`src/rtl/usb_rx_bit_timer.sv`:
```
`default_nettype none
// ============================================================================
// Module   : usb_rx_bit_timer
// Purpose  : USB RX bit timing: phase recovery, per-bit shift strobe,
//            byte-complete pulse, optional bit unstuffing (USB_RX_UNSTUFF_EN).
// Revision : 1.0
// ============================================================================
module usb_rx_bit_timer #(
    parameter int CLKS_PER_BIT  = 8,
    parameter int SAMPLE_POINT  = 3,
    parameter int BITS_PER_BYTE = 8
) (
    input  logic clk,
    input  logic n_rst,
    input  logic rcving,
    input  logic d_edge,
    input  logic d_orig,
    output logic shift_enable,
    output logic byte_received,
    output logic stuff_err
);

    localparam int c_phase_w = $clog2(CLKS_PER_BIT);
    localparam int c_cnt_w   = $clog2(BITS_PER_BYTE + 1);

    localparam logic [c_phase_w-1:0] c_phase_last = c_phase_w'(CLKS_PER_BIT - 1);
    localparam logic [c_phase_w-1:0] c_sample_pt  = c_phase_w'(SAMPLE_POINT);
    localparam logic [c_phase_w-1:0] c_phase_one  = c_phase_w'(1);
    localparam logic [c_cnt_w-1:0]   c_bit_last   = c_cnt_w'(BITS_PER_BYTE - 1);
    localparam logic [c_cnt_w-1:0]   c_bit_one    = c_cnt_w'(1);

    logic [c_phase_w-1:0] r_phase;
    logic [c_cnt_w-1:0]   r_bit_cnt;
    logic                 r_byte_received;

    logic w_sample;
    logic w_stuffed;
    logic w_shift;
    logic w_byte_done;

    // Reset gating keeps the strobe low while reset is held, whatever SAMPLE_POINT is.
    assign w_sample     = rcving && (r_phase == c_sample_pt);
    assign w_shift      = n_rst && w_sample && !w_stuffed;
    assign w_byte_done  = w_shift && (r_bit_cnt == c_bit_last);

    assign shift_enable  = w_shift;
    assign byte_received = r_byte_received;

    always_ff @(posedge clk or negedge n_rst) begin
        if (!n_rst) begin
            r_phase         <= '0;
            r_bit_cnt       <= '0;
            r_byte_received <= 1'b0;
        end else begin
            // Completion pulse survives a simultaneous rcving drop.
            r_byte_received <= w_byte_done;
            if (!rcving) begin
                r_phase   <= '0;
                r_bit_cnt <= '0;
            end else begin
                if (d_edge || (r_phase == c_phase_last)) begin
                    r_phase <= '0;
                end else begin
                    r_phase <= r_phase + c_phase_one;
                end

                if (w_byte_done) begin
                    r_bit_cnt <= '0;
                end else if (w_shift) begin
                    r_bit_cnt <= r_bit_cnt + c_bit_one;
                end
            end
        end
    end

`ifdef USB_RX_UNSTUFF_EN
    logic [2:0] r_ones_cnt;
    logic       r_stuff_err;

    // Six consecutive ones force the next sampled bit to be a stuffed zero.
    assign w_stuffed = w_sample && (r_ones_cnt == 3'd6);
    assign stuff_err = r_stuff_err;

    always_ff @(posedge clk or negedge n_rst) begin
        if (!n_rst) begin
            r_ones_cnt  <= 3'd0;
            r_stuff_err <= 1'b0;
        end else begin
            r_stuff_err <= w_stuffed && d_orig;
            if (!rcving || w_stuffed) begin
                r_ones_cnt <= 3'd0;
            end else if (w_sample) begin
                r_ones_cnt <= d_orig ? (r_ones_cnt + 3'd1) : 3'd0;
            end
        end
    end
`else
    logic w_unused_d_orig;

    assign w_unused_d_orig = d_orig;
    assign w_stuffed       = 1'b0;
    assign stuff_err       = 1'b0;
`endif

endmodule
`default_nettype wire

```
`config.mk`:
```
export PLATFORM = ihp-sg13g2
export DESIGN_NAME = usb_rx_bit_timer
export DESIGN_NICKNAME = d
export VERILOG_FILES = /design/src/rtl/usb_rx_bit_timer.sv
export SDC_FILE = /design/constraint.sdc
export NUM_CORES = 1
export LEC_CHECK = 0
export ABC_AREA = 1
export BUFFER_PORTS_ARGS = -buffer_cell sg13g2_buf_4
export CORE_AREA = 18 18 81 84
export CTS_CLUSTER_DIAMETER = 60
export DETAILED_ROUTE_END_ITERATION = 10
export DIE_AREA = 0 0 99 102
export MAX_ROUTING_LAYER = Metal4
export RECOVER_POWER = 50
export SLEW_MARGIN = 20
export SYNTH_ARGS = -nofsm -noshare
export SYNTH_HDL_FRONTEND = slang
export SYNTH_SLANG_ARGS = --single-unit
export TNS_END_PERCENT = 1
```
`constraint.sdc`:
```
create_clock -name clk -period 0.9 [get_ports clk]
set_input_delay 0.09 -clock clk [delete_from_list [all_inputs] [get_ports clk]]
set_output_delay 0.09 -clock clk [all_outputs]
set_load 0.005 [all_outputs]
```
Yosys cells after proc, flatten, opt, wreduce, memory -nomap -nowiden
Index checks and enable logic that the tools add are counted.

Add/sub/neg operators: 2. Equality and inequality tests: 4. Mux-type cells: 5. Reductions and logical operators: 4.

Operators with widths (count): 2-to-1 mux 4 bit (3); 2-to-1 mux 3 bit (2); adder 4 x 1 -> 4 bit (second input constant) (1); equality test 4 x 3 -> 1 bit (second input constant) (1); adder 3 x 1 -> 3 bit (second input constant) (1); equality test 3 x 2 -> 1 bit (second input constant) (1); equality test 3 bit (second input constant) (1); logical AND 1 bit (3); != test 3 x 1 -> 1 bit (second input constant) (1); logical OR 1 bit (1).

Bits in registers: 8. Input bits: 5. Logic and storage cells: 18.

Depth between registers and ports, before layout
Gate-level depths: netlist of the first run.

Depth in word-level cells: 6. Depth in mapped cells: 6. Depth with buffers taken out: 6.

Worst setup path after synthesis of the first run
Ideal clock, no wire load.

Kind: register to register. Start point: register r_phase[0]. End point: register r_bit_cnt[1]. Setup time: 0.121 ns. Arrival time: 0.555 ns. Required time: 0.779 ns. Setup slack: 0.224 ns. Stages on the path, launching flop included: 7. Buffers on the path: 0. Cell sequence: dfrbpq_1 nand2_2 nor2b_2 nand2_2 nor2b_2 nor2_1 nor2_1.

Word-level cells in the longest chain between the ends: 6.

RTL lines: from (decl) (RTL line 32) `logic [c_phase_w-1:0] r_phase;`; from (signal assigned) (RTL line 64) `r_phase <= r_phase + c_phase_one;`; equality test 3 x 2 -> 1 bit * (RTL line 42) `assign w_sample = rcving && (r_phase == c_sample_pt);`; logical AND 1 bit * (RTL line 42); logical AND 1 bit * (RTL line 43) `assign w_shift = n_rst && w_sample && !w_stuffed;`; logical AND 1 bit (RTL line 44) `assign w_byte_done = w_shift && (r_bit_cnt == c_bit_last);`; 2-to-1 mux 4 bit (RTL line 67) `if (w_byte_done) begin`; 2-to-1 mux 4 bit (RTL line 57) `if (!rcving) begin`; to (signal assigned) (RTL line 70) `r_bit_cnt <= r_bit_cnt + c_bit_one;`; to (decl) (RTL line 33) `logic [c_cnt_w-1:0] r_bit_cnt;`.

Every way passes the cells marked *; elsewhere a longest branch is shown, timed or not. A chain may end at the register's enable or synchronous reset.

Final worst setup path of the first run
Start point: register r_phase[0]. End point: output port shift_enable.

Word-level cells in the longest chain between the ends: 3.

RTL lines: equality test 3 x 2 -> 1 bit (RTL line 42); logical AND 1 bit (RTL line 42); logical AND 1 bit (RTL line 43); to (decl) (RTL line 18) `output logic shift_enable,`.

Every way passes these cells.

==> results.md, run 1 <==
* Data required, critical path at 810 ps
* Maximum root-to-sink buffer count at 2
* Syn nets at 50
* Family of cells with the greatest summed delay on the critical path: simple AND/OR/NAND/NOR gates
* Top routing layer in use: Metal4
* Avg WL per Cell at 17.9 um
* Worst Skew at 1.31 ps
* Number of levels the H-tree was split into at 1
* Die outline height at 102 um
* Length of routed Metal3 wiring at 478 um
* Count of antenna-violating nets left after detailed routing at 0
* Setup repair after global routing missed its margin: no
* Critical path type: reg -> out
* Cell at the root of the clock tree: sg13g2_buf_2
* Hold_buf cts at 0
* Setup slack of the critical path after layout at 67.3 ps
* Placer Congestion at 0.580
* Cell type of the slowest stage on the worst timing path: sg13g2_dfrbpq_2
* Count of warnings emitted by yosys at 1
* Insertion delay to the later sink of the worst-skew pair at 150 ps
* Via count of the first global-routing pass at 286
* Combined area of all synthesized cells at 686 sq um
* Synthesis-stage register bit count at 8
* Total gr overflow at 0
* Distinct cell type count of the synthesized netlist at 15
* Core Region at 4010 sq um
* Largest net degree at the start of global routing at 9
* Starting density of the core at 17.1%
* Final wirelength at 1000 um
* Post-synthesis instance total at 45
* Total die area at 10,100 sq um
* Horizontal die dimension at 99 um
* Number of hold violations in the final report at 0
* Worst endpoint data arrival time at 740 ps
* WHS Path Cells at 3
* Type of destination of the critical path: primary output
* Average cell area after synthesis at 15.2 sq um
* Area added between synthesis and finish at 18.0%
* Minimum clock period at 833 ps
* Class of the worst hold path: in -> reg
* Routed length on Metal2 at 520 um
* Simple-gate area share of the yosys netlist at 31.2%
* Pre-CTS setup slack at 133 ps
* Max transition margin at 91.0%
* Logic depth of the worst register-to-register path at 7
* Std-Cell Rows at 17
* Global-route wire length before repair at 1680 um
* TritonCTS clock tree: built
* Initial antenna violation count at 0
* Total Negative Setup Slacks at 0 ps
* Iter 0 DRT Violations at 13
* Final HPWL DP at 773 um
* # IOs at 8
* Power per Cell Area at 808 nW/um^2
* Wire length on Metal4 at 2 um
* Pins over their fanout limit at 0
* Top achievable clock speed at 1200 MHz
* VDD IR max at 3.65 mV
* Antenna diode count at 0
* Pwr Total at 0.654 mW
* Post-synthesis compound-gate area fraction at 3.97%
* Most prevalent standard cell on the critical path: sg13g2_nand2_2
* CTS sink cnt at 8
* Final worst hold slack at 107 ps
* Actual slew at the worst max-slew pin at 226 ps
* Buffers plus inverters on the worst setup path at 2
* Clock-pin slew on the worst setup and hold paths at 50 ps
* Global router's overall resource usage at 2.33%
* Proportion of synthesized chip area in sequential cells at 57.1%
* Count of buffers from port buffering at 5
* Total DRC errors in the routed layout at 0
* Final clock period utilization by the worst path at 92.5%
* Vias per cell at 4.82
* Result of the run: finished clean
* Worst path cell trace: nand2_2 -> nor2b_2 -> nand2_2 -> inv_1 -> buf_4
* Static leakage power at 200 nW
* Max Slew Vio Count at 0
* Combinational family with the most area after synthesis: simple AND/OR/NAND/NOR gates
* Post-synthesis xor/xnor area fraction at 0%
* Total number of vias at 270
* Setup Viol. Count Final at 0
* Core occupancy in the finished layout at 20.2%
* Max-cap check violation count at 0
* Number of nets in the finished design at 63
* Multiplexer fraction of the synthesized cell area at 0%
* Number of gates on the worst path with buffers counted at 5
* Kind of launch point of the worst setup path: register
* Maximum fanout along the worst path at 6
* Critical Path Max Stage Delay at 210 ps
* Tapcells at 0
* Layout cell share with drive strength beyond 1 at 21.4%
* Cts bufs inserted at 3
* Number of detailed-route iterations in the first pass at 3
## synth_stat cells, drive strengths merged
| cell | n | area [sq um] |
|---|---|---|
| nand2 | 10 | 79.8 |
| dfrbpq | 8 | 392 |
| buf | 1 | 7.26 |
| nand4 | 1 | 10.9 |
| nor2 | 6 | 43.5 |
| o21ai | 1 | 9.07 |
| nand3 | 1 | 9.07 |
| nor3 | 2 | 18.1 |
| nand2b | 1 | 9.07 |
| nor2b | 4 | 43.5 |
| tielo | 1 | 7.26 |
| a21oi | 2 | 18.1 |
| inv | 7 | 38.1 |
## final cells by class
class	count	area [sq um]
clock buffer	3	27.2
fill	298	3200
inverter	7	38.1
multi-input combinational	28	241
sequential	8	394
tie	1	7.26
timing repair buffer	9	102
## layout by cell type, fill, tap and decap left out
master and n:
sg13g2_buf_4 4, sg13g2_nand4_1 1, sg13g2_inv_1 7, sg13g2_nand2_2 2, sg13g2_nor2b_2 2, sg13g2_dlygate4sd2_1 1, sg13g2_nor2_1 6, sg13g2_nand2_1 8
sg13g2_dfrbpq_1 7, sg13g2_dfrbpq_2 1, sg13g2_a21oi_1 2, sg13g2_nand2b_1 1, sg13g2_buf_1 4, sg13g2_nor2b_1 2, sg13g2_o21ai_1 1, sg13g2_nor3_1 2
sg13g2_tielo 1, sg13g2_nand3_1 1, sg13g2_buf_2 3
## tightest hold or removal path: stages
cell and delay (ps):
sg13g2_buf_4 80, sg13g2_nand2_1 40, sg13g2_nor2b_1 30
## report_power, final
part	switching, mW	internal [mW]	total [mW]
clock	0.0774	0.0659	0.144
combinational	0.0134	0.0108	0.0242
sequential	0.00216	0.484	0.486
## worst paths after layout
path,from,to,slack (ps)
max,r_phase[0],shift_enable,70
max in group asynchronous,n_rst,r_phase[2],400
max reg2reg,r_phase[0],r_bit_cnt[1],70
min reg2reg,r_bit_cnt[3],byte_received,250
min,rcving,r_bit_cnt[3],110
min in group asynchronous,n_rst,r_phase[0],480
## timing repair
item | in CTS | in global routing
gates resized for setup | 0 | 1
setup buffers | 0 | 3
endpoints found under the setup margin | 0 | 1
## flip-flops by register name, indices dropped and copies added, names as in the netlist
name           flops
r_bit_cnt          4
r_phase            3
byte_received      1
## stage by stage
step                      area, sq um  std cells
final                             809         56
after global routing              809         56
after CTS                         786         53
after detailed placement          758         50
after global placement            758         50
after floorplan                   686         45
## metal layers
metal / global-route usage, % / up-vias
Metal1: - / 163
Metal2: 3.62 / 105
Metal3: 3.16 / 2
Metal4: 0 / 0
Metal5: - / -
## logic make-up (layout without fill, tap and decap cells)
group / count (synthesis) / in the layout
AO/OA/AOI/OAI: 3 / 3
buffers and inverters: 8 / 19
flip-flops: 8 / 8
other: 1 / 1
AND/OR/NAND/NOR: 25 / 25
Note: power is estimated with default switching activity, not from simulation.
==> run 2, diff against run 1 <==
--- a/config.mk
+++ b/config.mk
@@ -12,6 +12,7 @@
 export DETAILED_ROUTE_END_ITERATION = 10
 export DIE_AREA = 0 0 99 102
 export MAX_ROUTING_LAYER = Metal4
+export PLACE_DENSITY = 0.38
 export RECOVER_POWER = 50
 export SLEW_MARGIN = 20
 export SYNTH_ARGS = -nofsm -noshare
==> constraint.sdc (replaced) <==
create_clock -name clk -period 0.9 [get_ports clk]
set_input_delay 0.09 -clock clk [delete_from_list [all_inputs] [get_ports clk]]
set_output_delay 0.09 -clock clk [all_outputs]
set_load 0.1 [all_outputs]
==> run 2 against run 1 <==
Effect of this change:
- clock skew up 1.9 ps
- worst setup slack better by 15 ps
- sequential cell count unchanged
- largest power group unchanged
==> results.md, run 2 (synthesized netlist as in run 1, its figures left out) <==
* Antenna diode count at 0
* Result of the run: finished clean
* Placed Cells at 50
* Power per Cell Area at 800 nW/um^2
* Avg WL per Cell at 19.2 um
* Worst endpoint data arrival time at 730 ps
* Vias per cell at 5.04
* Maximum fanout along the worst path at 3
* Relative contribution of sequential cells to total power at 73.3%
* Part of the power in the clock network at 21.5%
* Actual slew at the worst max-slew pin at 228 ps
* Wire length on Metal4 at 0 um
* Net switching power of the design at 0.101 mW
* Core Region at 4010 sq um
* Critical path type: reg -> out
* Hold_buf cts at 0
* Largest register FFs at 4
* Total die area at 10,100 sq um
* Cts bufs inserted at 3
* Maximum root-to-sink buffer count at 2
* Setup Viol. Count Final at 0
* Max Slew Vio Count at 0
* Insertion delay to the later sink of the worst-skew pair at 150 ps
* Final wirelength at 1090 um
* Class of the worst hold path: in -> reg
* Static leakage power at 200 nW
* Placer Congestion at 0.557
* Std-Cell Rows at 17
* Largest net degree at the start of global routing at 9
* Type of destination of the critical path: primary output
* Logic pwr share at 5.2%
* Length of routed Metal3 wiring at 551 um
* Max transition margin at 90.9%
* Most frequent standard cell in the layout excluding fill and tap cells: sg13g2_nand2_1
* CTS sink cnt at 8
* Total DRC errors in the routed layout at 0
* Number of hold violations in the final report at 0
* Largest register by flop count: r_bit_cnt
* Most prevalent standard cell on the critical path: sg13g2_nand2_2
* Number of detailed-route iterations in the first pass at 2
* Kind of launch point of the worst setup path: register
* Worst Skew at 3.17 ps
* Total gr overflow at 0
* Initial antenna violation count at 0
* Number of nets in the finished design at 64
* Count of buffers from port buffering at 5
* Commonest non-fill, non-tap cells in the layout: sg13g2_nand2_1 (8), sg13g2_inv_1 (7), sg13g2_nor2_1 (6), sg13g2_dfrbpq_1 (6)
* Cell at the root of the clock tree: sg13g2_buf_2
* Total Negative Setup Slacks at 0 ps
* Critical Path Max Stage Delay at 210 ps
* VDD IR max at 2.21 mV
* Minimum clock period at 818 ps
* Final Instance Count excl. Fillers at 57
* Layout cell share with drive strength beyond 1 at 24.6%
* Internal Pwr Total at 0.562 mW
* Final HPWL DP at 784 um
* Post-DP Area at 758 sq um
* Global-route wire length before repair at 1810 um
* Global router's overall resource usage at 2.40%
* Top achievable clock speed at 1220 MHz
* Area added between synthesis and finish at 20.9%
* Count of antenna-violating nets left after detailed routing at 0
* Setup repair after global routing missed its margin: no
* Routed length on Metal2 at 543 um
* Final cell area excluding filler cells at 829 sq um
* Cell type of the slowest stage on the worst timing path: sg13g2_dfrbpq_2
* Buffers plus inverters on the worst setup path at 2
* Final clock period utilization by the worst path at 90.9%
* Tapcells at 0
* Top routing layer in use: Metal3
* Pins over their fanout limit at 0
* Clock-pin slew on the worst setup and hold paths at 50 ps
* Max-cap check violation count at 0
* Total number of vias at 287
* Die outline height at 102 um
* Iter 0 DRT Violations at 15
* Worst path cell trace: nand2_2 -> nor2b_2 -> nand2_2 -> inv_1 -> buf_8
* Horizontal die dimension at 99 um
* # IOs at 8
* Number of levels the H-tree was split into at 1
* Family of cells with the greatest summed delay on the critical path: simple AND/OR/NAND/NOR gates
* Filler cell count at 291
* Via count of the first global-routing pass at 308
* Data required, critical path at 810 ps
* TritonCTS clock tree: built
* Sw frac at 15.2%
* Starting density of the core at 17.1%
[run 2: cell types whose count changed in the layout (fill, tap and decap cells not counted), sizes merged]
cell and change:
buf +1
[run 2: area by class of cell]
class	count	area (sq um)	share of cell area, %
repair buffers	10	120	14.4
flip-flops and latches	8	396	47.7
clock buffers	3	27.2	3.28
inverters	7	38.1	4.60
tie cells	1	7.26	0.875
multi-input cells	28	241	29.1
[run 2: path summary, 6_finish.rpt]
kind                                       to  depth (start not counted)  slack [ps]    startpoint
worst max-delay path             shift_enable                          5          80    r_phase[0]
max in group asynchronous        r_bit_cnt[1]                          2         380         n_rst
worst min register to register  byte_received                          1         240  r_bit_cnt[3]
worst min-delay path             r_bit_cnt[3]                          3         120        rcving
worst max register to register   r_bit_cnt[1]                          7         120    r_phase[0]
min in group asynchronous          r_phase[0]                          2         490         n_rst
[run 2: per-layer routing]
layer / vias up / track usage (%)
Metal5: - / -
Metal2: 122 / 3.62
Metal1: 165 / -
Metal4: 0 / 0
Metal3: 0 / 3.34
[run 2: worst register-to-register path, stage by stage, from the launching register on]
cell and delay (ps):
sg13g2_dfrbpq_2 210, sg13g2_nand2_2 60, sg13g2_nor2b_2 80, sg13g2_nand2_2 70, sg13g2_buf_2 110, sg13g2_nor2b_2 60, sg13g2_nor2_1 40, sg13g2_nor2_1 50
[run 2: power groups by stage]
stage                     clock, mW  sequential [mW]  combinational [mW]
after floorplan                   0            0.492              0.0174
after global routing          0.168            0.486              0.0381
after global placement            0            0.492              0.0336
final                         0.143            0.487              0.0342
after detailed placement          0            0.493              0.0334
after CTS                     0.148            0.485              0.0337
[run 2: what timing repair did]
action | CTS | global route
gates resized for setup | 1 | 3
pin swaps | 1 | 2
endpoints found under the setup margin | 1 | 3
setup buffers | 1 | 3
[run 2: through the flow]
stage,total power [mW],worst slack (ps),util [%],hold slack (ps)
after CTS,0.667,20.7,20.0,120
final,0.664,81.8,20.7,117
after global routing,0.692,2.13,20.7,121
after detailed placement,0.526,115,18.9,234
after global placement,0.526,111,18.9,241
after floorplan,0.510,69.5,-,176
==> run 3, diff against run 2 <==
--- a/config.mk
+++ b/config.mk
@@ -12,7 +12,6 @@
 export DETAILED_ROUTE_END_ITERATION = 10
 export DIE_AREA = 0 0 99 102
 export MAX_ROUTING_LAYER = Metal4
-export PLACE_DENSITY = 0.38
 export RECOVER_POWER = 50
 export SLEW_MARGIN = 20
 export SYNTH_ARGS = -nofsm -noshare
==> run 3 against run 2 <==
Effect of this change:
- design area shrank 2.8%
- critical path type unchanged
- clock-buffer cell count is the same
- first-iteration DRC count grew 47%
- largest power group unchanged
- sequential power is essentially flat
- worst setup slack lost 15 ps
- die area is the same
- combinational power shrank 5%
- clock power is essentially flat
==> results.md, run 3 (synthesized netlist as in run 1, its figures left out) <==
* Result of the run: finished clean
* Final wirelength at 1000 um
* Clock-pin slew on the worst setup and hold paths at 50 ps
* Horizontal die dimension at 99 um
* Placer Congestion at 0.580
* Setup Viol. Count Final at 0
* Cell type of the slowest stage on the worst timing path: sg13g2_dfrbpq_2
* Pins over their fanout limit at 0
* Sw frac at 15.3%
* Max transition margin at 90.8%
* Number of levels the H-tree was split into at 1
* Count of antenna-violating nets left after detailed routing at 0
* Maximum fanout along the worst path at 3
* Global router's overall resource usage at 2.35%
* Largest register FFs at 4
* Pre-CTS setup slack at 122 ps
* Avg WL per Cell at 18.6 um
* Cts bufs inserted at 3
* Largest register by flop count: r_bit_cnt
* CTS sink cnt at 8
* Vias per cell at 5.00
* Worst Skew at 0.768 ps
* Antenna diode count at 0
* Max Slew Vio Count at 0
* Part of the power in the clock network at 21.7%
* Insertion delay to the later sink of the worst-skew pair at 150 ps
* Final worst hold slack at 109 ps
* # IOs at 8
* Initial antenna violation count at 0
* Max-cap check violation count at 0
* Actual slew at the worst max-slew pin at 230 ps
* Worst path cell trace: nand2_2 -> nor2b_2 -> nand2_2 -> inv_1 -> buf_8
* Starting density of the core at 17.1%
* Most frequent standard cell in the layout excluding fill and tap cells: sg13g2_nand2_1
* Tapcells at 0
* Maximum root-to-sink buffer count at 2
* Total die area at 10,100 sq um
* Number of hold violations in the final report at 0
* Cell at the root of the clock tree: sg13g2_buf_2
* Type of destination of the critical path: primary output
* Setup repair after global routing missed its margin: no
* Global-route wire length before repair at 1700 um
* Critical path type: reg -> out
* Total DRC errors in the routed layout at 0
* Most prevalent standard cell on the critical path: sg13g2_nand2_2
* Core occupancy in the finished layout at 20.1%
* Hold_buf cts at 0
* Routed length on Metal2 at 502 um
* Total gr overflow at 0
* Top routing layer in use: Metal4
* Largest net degree at the start of global routing at 9
* Class of the worst hold path: in -> reg
* Data required, critical path at 810 ps
* Static leakage power at 201 nW
* Top achievable clock speed at 1200 MHz
* Count of buffers from port buffering at 5
* Worst endpoint data arrival time at 740 ps
* Iter 0 DRT Violations at 22
* Total number of vias at 270
* Number of detailed-route iterations in the first pass at 4
* Commonest non-fill, non-tap cells in the layout: sg13g2_nand2_1 (8), sg13g2_inv_1 (7), sg13g2_dfrbpq_1 (7)
* Minimum clock period at 834 ps
* Length of routed Metal3 wiring at 490 um
* Final HPWL DP at 773 um
* Number of nets in the finished design at 61
* Net switching power of the design at 0.101 mW
* Die outline height at 102 um
* Critical Path Max Stage Delay at 210 ps
* Core Region at 4010 sq um
* Kind of launch point of the worst setup path: register
* Wire length on Metal4 at 10 um
* TritonCTS clock tree: built
* Std-Cell Rows at 17
* Setup slack of the critical path after layout at 66.5 ps
* Area added between synthesis and finish at 17.5%
* VDD IR max at 3.64 mV
* Logic pwr share at 4.9%
* Final clock period utilization by the worst path at 92.6%
* Internal Pwr Total at 0.561 mW
* Via count of the first global-routing pass at 294
* Power per Cell Area at 822 nW/um^2
* Total Negative Setup Slacks at 0 ps
* Relative contribution of sequential cells to total power at 73.4%
* Layout cell share with drive strength beyond 1 at 24.1%
## run 3: cell count changes in the layout (fill, tap and decap cells not counted), sizes merged
cell / delta
buf: -3
## run 3: cell type report
type	count	area, sq um
clock buffers	3	27.2
inverters	7	38.1
multi-input cells	28	241
fillers	297	3200
tie cells	1	7.26
flip-flops and latches	8	394
repair buffers	7	98.0
## run 3: worst max-delay path: cells and delay by family, from the launching register on
kind	cells	cell delay [ps]
flops	1	210
simple gates	3	220
buf+inv	2	160
## run 3: repair_timing
item / CTS / global route
setup buffers: 1 / 0
pin swaps: 1 / 0
gates resized for setup: 1 / 2
endpoints found under the setup margin: 1 / 2
## run 3: power by group through the flow
| stage | combinational (mW) | clock (mW) | sequential, mW |
|---|---|---|---|
| 3_5_place_dp | 0.0329 | 0 | 0.492 |
| 2_1_floorplan | 0.0174 | 0 | 0.492 |
| 5_1_grt | 0.0360 | 0.159 | 0.486 |
| 6_report | 0.0324 | 0.144 | 0.486 |
| 4_1_cts | 0.0332 | 0.145 | 0.485 |
| 3_3_place_gp | 0.0321 | 0 | 0.492 |
## run 3: final timing paths
path,from,end,slack (ps),cells after the start
worst max-delay path,r_phase[0],shift_enable,70,5
worst min-delay path,rcving,r_bit_cnt[3],110,3
worst max register to register,r_phase[0],r_bit_cnt[1],90,7
worst min register to register,r_bit_cnt[3],byte_received,250,1
max in group asynchronous,n_rst,r_phase[2],400,2
min in group asynchronous,n_rst,r_phase[0],480,2
## run 3: routing by layer
layer   vias to the layer above  track usage, %
Metal1                      159               -
Metal2                      109            3.62
Metal3                        2            3.20
Metal4                        0               0
Metal5                        -               -
## run 3: metrics by stage
stage / area [sq um] / instances / total power, mW
detailed placement: 758 / 50 / 0.525
floorplan: 686 / 45 / 0.510
finish: 806 / 54 / 0.662
global placement: 758 / 50 / 0.524
CTS: 802 / 54 / 0.664
global route: 806 / 54 / 0.681
